## config.mk

```make
export PLATFORM = asap7
export DESIGN_NAME = atm_account_arbiter
export DESIGN_NICKNAME = d
export VERILOG_FILES = /design/src/rtl/atm_account_arbiter.sv
export SDC_FILE = /design/constraint.sdc
export NUM_CORES = 1
export LEC_CHECK = 0
export BUFFER_PORTS_ARGS = -buffer_cell BUFx3_ASAP7_75t_R
export CORE_ASPECT_RATIO = 0.9
export CORE_MARGIN = 0.5
export CORE_UTILIZATION = 54
export CORNER = BC
export CTS_CLUSTER_DIAMETER = 20
export DETAILED_ROUTE_END_ITERATION = 10
export PLACE_DENSITY = 0.78
export RECOVER_POWER = 50
export SLEW_MARGIN = 20
export SYNTH_ARGS = -nofsm -noshare
export SYNTH_HDL_FRONTEND = slang
export SYNTH_SLANG_ARGS = --single-unit
```

## constraint.sdc

```tcl
# times in ps, capacitances in fF
create_clock -name clk -period 270 [get_ports clk]
set_input_delay 13.5 -clock clk [delete_from_list [all_inputs] [get_ports clk]]
set_output_delay 13.5 -clock clk [all_outputs]
set_load 2 [all_outputs]
```

## src/rtl/atm_account_arbiter.sv

```systemverilog
// atm_account_arbiter: round-robin arbiter that runs atomic read-modify-write deposit/withdraw/query on an internal balance store for N_TERM terminals (in: clk, rst, req, op, acct, amt; out: gnt, done, rsp_balance, rsp_nack, busy)
module atm_account_arbiter #(
  parameter int N_TERM = 4,
  parameter int N_ACCT = 8,
  parameter int BAL_W = 8,
  parameter int AMT_W = 4,
  parameter int INIT_BAL = 20,
  localparam int ACCT_W = $clog2(N_ACCT)
) (
  input  logic                     clk,
  input  logic                     rst,
  input  logic [N_TERM-1:0]        req,
  input  logic [2*N_TERM-1:0]      op,
  input  logic [ACCT_W*N_TERM-1:0] acct,
  input  logic [AMT_W*N_TERM-1:0]  amt,
  output logic [N_TERM-1:0]        gnt,
  output logic [N_TERM-1:0]        done,
  output logic [BAL_W-1:0]         rsp_balance,
  output logic                     rsp_nack,
  output logic                     busy
);
  localparam int TW = $clog2(N_TERM);
  typedef enum logic [1:0] {IDLE, GRANT, EXEC, RESP} state_t;
  state_t state, nxt;
  logic [TW-1:0] w, ptr, pick;
  logic [1:0] op_sel, op_r;
  logic [ACCT_W-1:0] a_sel, a_r;
  logic [AMT_W-1:0] amt_sel, amt_r;
  logic [BAL_W-1:0] b, res;
  logic [BAL_W-1:0] bal [N_ACCT];
  logic [BAL_W:0] sum;
  logic oor, nack, wr;
  always_ff @(posedge clk) state <= rst ? IDLE : nxt;
  always_comb begin
    nxt = state;
    case (state)
      IDLE:    nxt = |req ? GRANT : IDLE;
      GRANT:   nxt = EXEC;
      EXEC:    nxt = RESP;
      default: nxt = IDLE;
    endcase
  end
  always_comb begin
    gnt = state == IDLE ? '0 : N_TERM'(1) << w;
    done = state == RESP ? N_TERM'(1) << w : '0;
    busy = state != IDLE;
  end
  always_comb begin
    pick = ptr;
    for (int i = N_TERM; i >= 1; i--)
      if (req[(int'(ptr) + i) % N_TERM]) pick = TW'((int'(ptr) + i) % N_TERM);
  end
  always_comb begin
    op_sel = op[2*w +: 2];
    a_sel = acct[ACCT_W*w +: ACCT_W];
    amt_sel = amt[AMT_W*w +: AMT_W];
  end
  always_comb begin
    sum = {1'b0, b} + (BAL_W+1)'(amt_r);
    oor = int'(a_r) >= N_ACCT;
    nack = oor | (op_r == 2'b00) | (op_r == 2'b01 & sum[BAL_W]) |
           (op_r == 2'b10 & (BAL_W+1)'(amt_r) > {1'b0, b});
    res = nack ? b : op_r == 2'b01 ? sum[BAL_W-1:0] : op_r == 2'b10 ? b - BAL_W'(amt_r) : b;
    wr = ~nack & (op_r != 2'b11);
  end
  always_ff @(posedge clk) begin
    if (rst) begin
      ptr <= TW'(N_TERM - 1);
      w <= '0;
      op_r <= '0;
      a_r <= '0;
      amt_r <= '0;
      b <= '0;
      rsp_balance <= '0;
      rsp_nack <= 1'b0;
      for (int i = 0; i < N_ACCT; i++) bal[i] <= BAL_W'(INIT_BAL);
    end else begin
      if (state == IDLE) w <= pick;
      if (state == GRANT) begin
        ptr <= w;
        op_r <= op_sel;
        a_r <= a_sel;
        amt_r <= amt_sel;
        b <= int'(a_sel) < N_ACCT ? bal[a_sel] : '0;
      end
      if (state == EXEC) begin
        rsp_balance <= res;
        rsp_nack <= nack;
        if (wr) bal[a_r] <= res;
      end
    end
  end
endmodule

```

==> metrics.md, run 1 <==
| Metric | Value |
|---|---|
| Summed area of non-filler cells in the final layout | ~95 um^2 |
| Total number of vias | 6,595 |
| Area growth from synthesis to layout | 16.1% |
| Fraction of registers with async set or reset after synthesis | 0 |
| Vias in the first global route | 5,796 |
| Start of the worst register-to-register path | amt_r[0]$_SDFFE_PP0P_ |
| Cell type contributing the most total cell area after synthesis | DFFHQNx1_ASAP7_75t_R |
| Final non-filler cell total | approximately 840 |
| Gr usage total | 0.125 |
| Ratio of cells with drive above 1 in the final layout | 0.413 |
| Detailed placer's ending HPWL | ~1300 um |
| Total inserted antenna cells | 0 |
| Clock buffer count from CTS | 9 |
| Count of buffers from port buffering | 59 |
| Class of the most critical hold timing path | input port to flip-flop |
| Final-stage net count | 795 |
| Failing checks | setup timing |
| Final critical-path share of the clock period | 1.01 |
| Worst setup endpoint | bal[3][3]$_SDFFCE_PN0P_ |
| Most common cell after layout, fill and taps aside | DFFHQNx1_ASAP7_75t_R |
| Biggest area contributors in the synthesized netlist | DFFHQNx1_ASAP7_75t_R, OA21x2_ASAP7_75t_R, OAI21x1_ASAP7_75t_R |
| Number of vias per cell after detailed routing | 7.86 |
| Shortest clock period the worst path allows after layout | between 200 and 300 ps |
| Number of warning messages in the yosys log | 1 |
| Average instance area after synthesis | 0.125 um^2 |
| Final-report setup violation count | 20 |
| TritonCTS clock tree | done |
| Residual DRC | 0 |
| First element of the critical path | amt_r[0]$_SDFFE_PP0P_ |
| Total global routing overflow | 0 |
| Post-synthesis instance area | around 80 um^2 |
| Max-slew violation count | 0 |
| Reg-to-reg slack, setup | -2 ps |
| Worst-case hold slack | ~4.4 ps |
| M4 Use GR | 0.0311 |
| Synthesized netlist cell count | approximately 650 |
| Grt peak-use layer | M2 |
| PwrDens | 15,100 mW/mm^2 |
| Nets in the synthesized netlist | approximately 700 |
| Maximum achievable frequency | 3.67 GHz |
| Initial detailed-routing violation count | approximately 160 |
| Worst-case reg-to-reg path depth | 12 |
| TritonRoute pass-1 iters | 4 |
| Starting Density | 0.546 |
| Die ar. | 176 um^2 |
| Post-DRT Antenna Nets | 0 |
| Critical Path Fanout Max | 16 |
| Commonest cells after routing, fill and taps aside | DFFHQNx1_ASAP7_75t_R, BUFx3_ASAP7_75t_R, INVx1_ASAP7_75t_R |
| Rel. slew slack | 0.585 |
| Clock root cell | BUFx4_ASAP7_75t_R |
| Clock skew | about 3.3 ps |
| Startpoint type of the worst setup path | flip-flop |
| GR M2 Demand/Resource | 0.303 |
| Data arrival at the endpoint of the critical path | 314 ps |
| Global-route wire length before repair | ~2800 um |
| Startpoint-to-endpoint class of the critical path | flip-flop to flip-flop |
| Crit. End Element | flip-flop |
| Total length of routed wires | 1870 um |
| Clock H-tree levels | 3 |
| Placement Cell Area | 89.8 um^2 |
| Total Negative Setup Slacks | -26.8 ps |
| Number of standard-cell rows in the floorplan | 43 |
| Static leakage power | 64.5 nW |
| Global-route track usage on M3 | 0.249 |
| Source-to-sink clock delay at the later pin of the worst-skew pair | slightly below 50 ps |
| Maximum vdd drop | between 5 and 6 mV |
| Number of primary I/O pins | 60 |
| Count of different cell masters after synthesis | 40 |
| Largest net degree at the start of global routing | 38 |
| Core region area | ~150 um^2 |
| Status | finished, violations left |
| CP Data Required Time | 312 ps |
| Routability congestion estimate | around 0.61 |
| Clock-pin slew on the worst setup and hold paths | about 19 ps |
| Placed instance count | 796 |
| Area share of the largest cell type after synthesis | 0.344 |
| Overall Power | 1.43 mW |
| Count of max-cap constraint violations | 0 |
| Sequential-to-total area share from yosys stat | 0.344 |
| Y dimension of the die | ~13 um |
| Endpoint of the most critical register-to-register path | bal[3][3]$_SDFFCE_PN0P_ |
| Flops & latches, synth | 96 |
| Transition time at the pin with the least slew margin | between 100 and 150 ps |
| WL/cell | 2.23 um |
| Sink count of the clock tree | between 90 and 100 |
| Final WS setup | -2.23 ps |
| Die width | approximately 14 um |
| Unrepaired setup endpoints after global routing | yes |
| Main flop type after synthesis | DFFHQNx1_ASAP7_75t_R |
| Largest buffer count on any clock path | 2 |
| Final Hold Fails | 0 |
logic make-up after synthesis:
group	share of synthesized area
buffers and inverters	0.0866
xor gates and xnor gates	0.0120
AOI/OAI and AO/OA	0.320
DFF	0.344
and+or+nand+nor	0.223
adders and majority gates	0.0149
worst min path at each step:
stage / startpoint / end / depth (start not counted)
2_1_floorplan: bal[7][1]$_SDFFCE_PN0P_ / bal[7][1]$_SDFFCE_PN0P_ / 2
3_3_place_gp: rst / state[1]$_SDFF_PP0_ / 2
3_5_place_dp: rst / state[1]$_SDFF_PP0_ / 2
4_1_cts: op[1] / op_r[1]$_SDFFE_PP0P_ / 3
5_1_grt: amt[8] / amt_r[0]$_SDFFE_PP0P_ / 3
6_report: amt[8] / amt_r[0]$_SDFFE_PP0P_ / 3
area by class of cell:
class / count / area, um^2
inverter: 70 / 3.08
timing repair buffer: 132 / 11.9
fill: 746 / 54.6
clock inverter: 1 / 0.102
multi-input combinational: 440 / 47.3
tap: 86 / 2.51
sequential: 96 / 28.0
clock buffer: 14 / 1.65
routing by layer:
metal  vias up  routed length, um
M1        2454                  -
M2        3555                670
M3         499                910
M4          85                226
M5           2                 58
M6           0                  1
M7           -                  0
report_power, final:
part	internal, mW	leakage (nW)	switching [mW]
Clock	0.151	1.40	0.178
Sequential	0.563	15.1	0.0226
Combinational	0.236	48.0	0.275
Total	0.951	64.5	0.476
what timing repair did:
| item | CTS | global route |
|---|---|---|
| endpoints found under the hold margin | 5 | 6 |
| pin swaps | 0 | 25 |
| resized for setup | 0 | 13 |
| hold buffers | 3 | 11 |
| setup buffers | 2 | 10 |
| endpoints found under the setup margin | 6 | 55 |
| gates cloned | 0 | 2 |
synthesized netlist by cell type (all sizes together), types with 10 or more instances:
cell type,instances
AND2,36
AND3,31
AO21,52
AOI21,10
BUF,49
DFFHQN,96
INV,70
NAND2,48
NOR2,17
OA21,52
OA211,35
OAI21,40
OR3,42
sequential cells by signal (all words and copies together), names as in the netlist:
name	flops
b	8
ptr	2
a_r	3
w	2
bal	64
rsp_nack	1
rsp_balance	8
state	2
op_r	2
amt_r	4
worst max-delay path: stages (launching register included):
cell and delay (ps):
DFFHQNx1_ASAP7_75t_R 42, BUFx3_ASAP7_75t_R 16, NOR2x1_ASAP7_75t_R 11, FAx1_ASAP7_75t_R 21, MAJx2_ASAP7_75t_R 25, AOI211x1_ASAP7_75t_R 18, OAI21x1_ASAP7_75t_R 20, OAI21x1_ASAP7_75t_R 15
BUFx6f_ASAP7_75t_R 20, OR3x1_ASAP7_75t_R 27, BUFx6f_ASAP7_75t_R 18, OAI21x1_ASAP7_75t_R 7, OA21x2_ASAP7_75t_R 18
metrics by stage:
step	setup slack, ps	util
finish	-2.23	0.634
CTS	0.381	0.616
global route	-11.1	0.634
detailed placement	-4.19	0.602
global placement	2.03	0.602
floorplan	-11.0	-
Power figures use the tool's default switching activity.
==> inputs of run 2 (changes only) <==
Settings changed: SETUP_SLACK_MARGIN from default to 2.0.
==> metrics.md, run 2 (synthesis gave the netlist of run 1 again) <==
| Metric | Value |
|---|---|
| WL/cell | about 2.2 um |
| Total global routing overflow | 0 |
| Source-to-sink clock delay at the later pin of the worst-skew pair | just over 50 ps |
| Post-DRT Antenna Nets | 0 |
| Number of flip-flops in the largest register | 64 |
| Commonest cells after routing, fill and taps aside | DFFHQNx1_ASAP7_75t_R, BUFx3_ASAP7_75t_R, INVx1_ASAP7_75t_R |
| PwrDens | about 16,000 mW/mm^2 |
| Reg area | ~28 um^2 |
| Count of buffers from port buffering | 59 |
| Total number of vias | ~6,500 |
| Number of vias per cell after detailed routing | 7.83 |
| Vias in the first global route | approximately 6,100 |
| TritonRoute pass-1 iters | 4 |
| Multi-input gate area | 47.2 um^2 |
| Static leakage power | around 65 nW |
| Overall Power | 1.50 mW |
| Worst-case reg-to-reg path depth | 11 |
| TritonCTS clock tree | done |
| Worst setup endpoint | rsp_balance[7]$_SDFFE_PP0P_ |
| Number of primary I/O pins | 60 |
| Detailed placer's ending HPWL | about 1300 um |
| Shortest clock period the worst path allows after layout | about 270 ps |
| Count of max-cap constraint violations | 0 |
| Start of the worst register-to-register path | amt_r[0]$_SDFFE_PP0P_ |
| Rel. slew slack | 0.591 |
| Gr usage total | 0.131 |
| Most common cell after layout, fill and taps aside | DFFHQNx1_ASAP7_75t_R |
| Clock share of power | 0.269 |
| Final Hold Fails | 0 |
| Finished Core Util | 0.637 |
| Startpoint type of the worst setup path | flip-flop |
| Internal power summed over all cells | between 0.9 and 1 mW |
| Placement Cell Area | roughly 90 um^2 |
| Clock-pin slew on the worst setup and hold paths | around 23 ps |
| Proportion of power drawn by flip-flops and latches | 0.391 |
| Largest registers | bal: 64 flops, b: 8 flops, rsp_balance: 8 flops |
| Largest net degree at the start of global routing | 38 |
| Gate power share | 0.340 |
| Residual DRC | 0 |
| Core region area | roughly 150 um^2 |
| Fill cell instance count of the final layout | about 720 |
| Failing checks | setup timing |
| Area growth from synthesis to layout | 16.6% |
| Reg-to-reg slack, setup | -4 ps |
| Critical Path Fanout Max | 5 |
| Initial detailed-routing violation count | around 160 |
| Placed instance count | ~790 |
| CP Data Required Time | between 300 and 400 ps |
| Total length of routed wires | between 1500 and 2000 um |
| Status | finished, violations left |
| Clock buffer count from CTS | 9 |
| Maximum achievable frequency | between 3 and 4 GHz |
| First element of the critical path | amt_r[0]$_SDFFE_PP0P_ |
| Clock root cell | BUFx4_ASAP7_75t_R |
| Reported net switching power | between 0.5 and 0.6 mW |
| Sink count of the clock tree | 96 |
| Class of the most critical hold timing path | input port to flip-flop |
| Die ar. | 176 um^2 |
| Starting Density | 0.546 |
| Summed area of non-filler cells in the final layout | between 90 and 100 um^2 |
| Y dimension of the die | roughly 13 um |
| Clock skew | 4.21 ps |
| Global-route wire length before repair | ~2900 um |
| Maximum vdd drop | about 6.1 mV |
| Startpoint-to-endpoint class of the critical path | flip-flop to flip-flop |
| Number of standard-cell rows in the floorplan | 43 |
| Routability congestion estimate | ~0.58 |
| Total inserted antenna cells | 0 |
| Final-report setup violation count | 18 |
| Largest reg by FF count | bal |
| Unrepaired setup endpoints after global routing | yes |
| Worst-case hold slack | between 2 and 2.5 ps |
| Crit. End Element | flip-flop |
| Switching Fraction | 0.336 |
| Dpl ws | -4.08 ps |
| Endpoint of the most critical register-to-register path | rsp_balance[7]$_SDFFE_PP0P_ |
| Die width | 13.9 um |
| Total Negative Setup Slacks | -27.4 ps |
| Max-slew violation count | 0 |
| Final critical-path share of the clock period | 1.01 |
| Transition time at the pin with the least slew margin | between 100 and 150 ps |
| Final WS setup | -3.88 ps |
| Min-Delay Startpoint | req[1] |
| Ratio of cells with drive above 1 in the final layout | 0.408 |
| Largest buffer count on any clock path | 2 |
| Final non-filler cell total | about 840 |
| Final-stage net count | between 700 and 800 |
| Clock H-tree levels | 3 |
| Data arrival at the endpoint of the critical path | around 320 ps |
==> run 2: layout make-up <==
class | count | area share
clock buffers | 12 | 0.0196
clock inverters | 4 | 0.00691
inverters | 70 | 0.0324
multi-input cells | 441 | 0.497
flip-flops and latches | 96 | 0.295
well taps | 86 | 0.0264
repair buffers | 127 | 0.122
==> run 2: critical path: stages, from the launching register on <==
cell	delay (ps)
DFFHQNx1_ASAP7_75t_R	42
INVx1_ASAP7_75t_R	10
AND2x2_ASAP7_75t_R	17
FAx1_ASAP7_75t_R	28
FAx1_ASAP7_75t_R	35
INVx1_ASAP7_75t_R	13
MAJx2_ASAP7_75t_R	19
OA31x2_ASAP7_75t_R	20
AO211x2_ASAP7_75t_R	19
XOR2x2_ASAP7_75t_R	32
AO21x1_ASAP7_75t_R	15
AND2x2_ASAP7_75t_R	14
==> run 2: what timing repair did <==
action	in CTS	in global routing
endpoints found under the setup margin	15	71
pin swaps	13	10
gates cloned	2	1
setup buffers	8	2
hold buffers	9	4
endpoints found under the hold margin	8	2
resized for setup	3	12
==> run 2: worst min path at each step <==
| stage | end | slack, ps | cells past startpoint |
|---|---|---|---|
| after floorplan | bal[7][1]$_SDFFCE_PN0P_ | 41 | 2 |
| after global placement | bal[7][1]$_SDFFCE_PN0P_ | 43 | 2 |
| after detailed placement | bal[5][1]$_SDFFCE_PN0P_ | 43 | 2 |
| after CTS | amt_r[0]$_SDFFE_PP0P_ | 0.1 | 3 |
| after global routing | state[0]$_SDFF_PP0_ | 0.5 | 3 |
| final | state[0]$_SDFF_PP0_ | 2 | 3 |
==> run 2: power groups by stage <==
stage / clock, mW / combinational, mW / sequential (mW)
2_1_floorplan: 0 / 0.383 / 0.603
3_3_place_gp: 0 / 0.467 / 0.609
3_5_place_dp: 0 / 0.471 / 0.609
4_1_cts: 0.404 / 0.494 / 0.587
5_1_grt: 0.422 / 0.529 / 0.589
6_report: 0.404 / 0.511 / 0.587
==> run 2: metal layers <==
metal  vias up  wire [um]  GRT usage
M7           -          0          0
M6           0          0          0
M5           0         57     0.0285
M4          90        223     0.0343
M3         488        918      0.262
M2        3518        671      0.313
M1        2449          -          -
==> inputs of run 3 (changes only) <==
Settings changed: CORE_UTILIZATION 54 to 60, PLACE_DENSITY 0.78 to 0.82.
Clock period 270 ps to 345 ps, I/O delays scaled along.
==> metrics.md, run 3 (synthesis gave the netlist of run 1 again) <==
| Metric | Value |
|---|---|
| Critical Path Fanout Max | 14 |
| Startpoint-to-endpoint class of the critical path | flip-flop to flip-flop |
| Detailed placer's ending HPWL | roughly 1300 um |
| Number of standard-cell rows in the floorplan | 40 |
| CP peak stage delay | 48 ps |
| Status | completed |
| Number of vias per cell after detailed routing | around 8.0 |
| TritonCTS clock tree | done |
| Die width | 13.3 um |
| Total global routing overflow | 0 |
| CP Data Required Time | 394 ps |
| Total inserted antenna cells | 0 |
| Largest net degree at the start of global routing | 43 |
| Vias in the first global route | approximately 5,800 |
| Die ar. | 160 um^2 |
| Amount of wire on M3 after detailed routing | about 840 um |
| Commonest cells after routing, fill and taps aside | DFFHQNx1_ASAP7_75t_R, INVx1_ASAP7_75t_R, BUFx3_ASAP7_75t_R |
| Finished Core Util | 0.667 |
| Maximum achievable frequency | just over 3 GHz |
| Routability congestion estimate | between 0.5 and 0.6 |
| Final-report setup violation count | 0 |
| Number of flip-flops in the largest register | 64 |
| Count of buffering cells on the critical path with inverters included | 1 |
| Number of primary I/O pins | 60 |
| Most common cell after layout, fill and taps aside | DFFHQNx1_ASAP7_75t_R |
| Post-DRT Antenna Nets | 0 |
| Routed wl M4 | ~210 um |
| Slowest CP cell | DFFHQNx1_ASAP7_75t_R |
| PwrDens | approximately 12,000 mW/mm^2 |
| Gr usage total | 0.136 |
| Area growth from synthesis to layout | 7.98% |
| WL/cell | roughly 2.2 um |
| Maximum vdd drop | 3.57 mV |
| Largest buffer count on any clock path | 2 |
| Sink count of the clock tree | 96 |
| Final critical-path share of the clock period | 0.934 |
| Initial detailed-routing violation count | 233 |
| TritonRoute pass-1 iters | 4 |
| Count of max-cap constraint violations | 0 |
| Placed instance count | 762 |
| Residual DRC | 0 |
| Final Hold Fails | 0 |
| Shortest clock period the worst path allows after layout | ~320 ps |
| Core region area | around 130 um^2 |
| Count of buffers from port buffering | 59 |
| Final-stage net count | 740 |
| Clock root cell | BUFx4_ASAP7_75t_R |
| Crit. End Element | flip-flop |
| Crit-path most repeated cell | OAI21x1_ASAP7_75t_R |
| Transition time at the pin with the least slew margin | roughly 130 ps |
| Worst path top cell family by delay | compound AO/OA/AOI/OAI gates |
| Data arrival at the endpoint of the critical path | 371 ps |
| Clock H-tree levels | 3 |
| Total number of vias | between 6,000 and 7,000 |
| Total Negative Setup Slacks | 0 ps |
| Static leakage power | about 58 nW |
| Clock skew | about 4.7 ps |
| Global-route wire length before repair | 2800 um |
| Largest reg by FF count | bal |
| Ratio of cells with drive above 1 in the final layout | 0.357 |
| Total length of routed wires | 1730 um |
| Y dimension of the die | between 10 and 15 um |
| Clock buffer count from CTS | 9 |
| Max-slew violation count | 0 |
| Unrepaired setup endpoints after global routing | no |
| Buffer count from post-CTS setup fixing | 0 |
| Source-to-sink clock delay at the later pin of the worst-skew pair | 52 ps |
| Largest registers | bal: 64 flops, b: 8 flops, rsp_balance: 8 flops |
| Overall Power | ~1.0 mW |
| Cells traversed along the worst timing path | NOR2x1, FAx1, MAJx2, AOI211x1, OAI21x1, OAI21x1, BUFx2, OR3x1, AND3x1, AO21x1 |
| Final non-filler cell total | between 700 and 800 |
| Starting Density | 0.618 |
| Rel. slew slack | 0.588 |
| Class of the most critical hold timing path | input port to flip-flop |
| DRT M2 WL | between 600 and 700 um |
| Startpoint type of the worst setup path | flip-flop |
| Clock-pin slew on the worst setup and hold paths | between 20 and 25 ps |
[run 3: cell count changes in the layout (fill, tap and decap cells not counted), sizes merged]
cell / change
BUF: -49
CKINVDC: -1
INV: +1
OR3: -2
XOR2: -1
[run 3: final cells by class]
cell class	count	area, um^2
inverters	70	3.06
clock inverters	4	0.350
multi-input cells	438	46.4
flip-flops and latches	96	28.0
repair buffers	79	6.59
clock buffers	11	1.22
well taps	80	2.33
fillers	686	43.9
[run 3: what timing repair did]
item                                   in CTS  in global routing
resized for setup                           0                  0
hold buffers                                1                  0
endpoints found under the hold margin       4                  0
[run 3: metal layers]
layer | track usage | part of all wire | up-vias
M1 | - | - | 2348
M2 | 0.314 | 0.36 | 3331
M3 | 0.263 | 0.49 | 436
M4 | 0.0489 | 0.12 | 76
M5 | 0.0391 | 0.033 | 0
M6 | 0 | 0 | 0
M7 | 0 | 0 | -
[run 3: worst reg2reg max path, stage delays in order (launching register included)]
cell and delay, ps:
DFFHQNx1_ASAP7_75t_R 48, NOR2x1_ASAP7_75t_R 15, FAx1_ASAP7_75t_R 29, MAJx2_ASAP7_75t_R 27, AOI211x1_ASAP7_75t_R 22, OAI21x1_ASAP7_75t_R 18, OAI21x1_ASAP7_75t_R 38, BUFx2_ASAP7_75t_R 43
OR3x1_ASAP7_75t_R 44, AND3x1_ASAP7_75t_R 23, AO21x1_ASAP7_75t_R 16
[run 3: path summary, 6_finish.rpt]
path | end | slack (ps) | cells past startpoint | from
worst min register to register | bal[7][1]$_SDFFCE_PN0P_ | 43 | 2 | bal[7][1]$_SDFFCE_PN0P_
worst min-delay path | amt_r[1]$_SDFFE_PP0P_ | 4 | 3 | amt[1]
worst max-delay path | bal[1][7]$_SDFFCE_PN0P_ | 23 | 10 | amt_r[0]$_SDFFE_PP0P_
worst max register to register | bal[1][7]$_SDFFCE_PN0P_ | 23 | 10 | amt_r[0]$_SDFFE_PP0P_
[run 3: per-stage QoR]
stage               instance area, um^2  worst slack, ps  hold WS (ps)
floorplan                          81.4             54.2          41.3
global placement                   86.7             39.4          42.6
detailed placement                 86.7             31.4          42.7
CTS                                88.3             31.8          2.39
global route                       87.9             17.2         0.826
finish                             87.9             22.9          3.55
[run 3: report_power, final]
group          internal [mW]  leakage (nW)  switching (mW)  total (mW)
clock network         0.0937          1.22           0.147       0.241
logic                  0.150          41.3           0.197       0.348
registers              0.440          15.1          0.0189       0.459
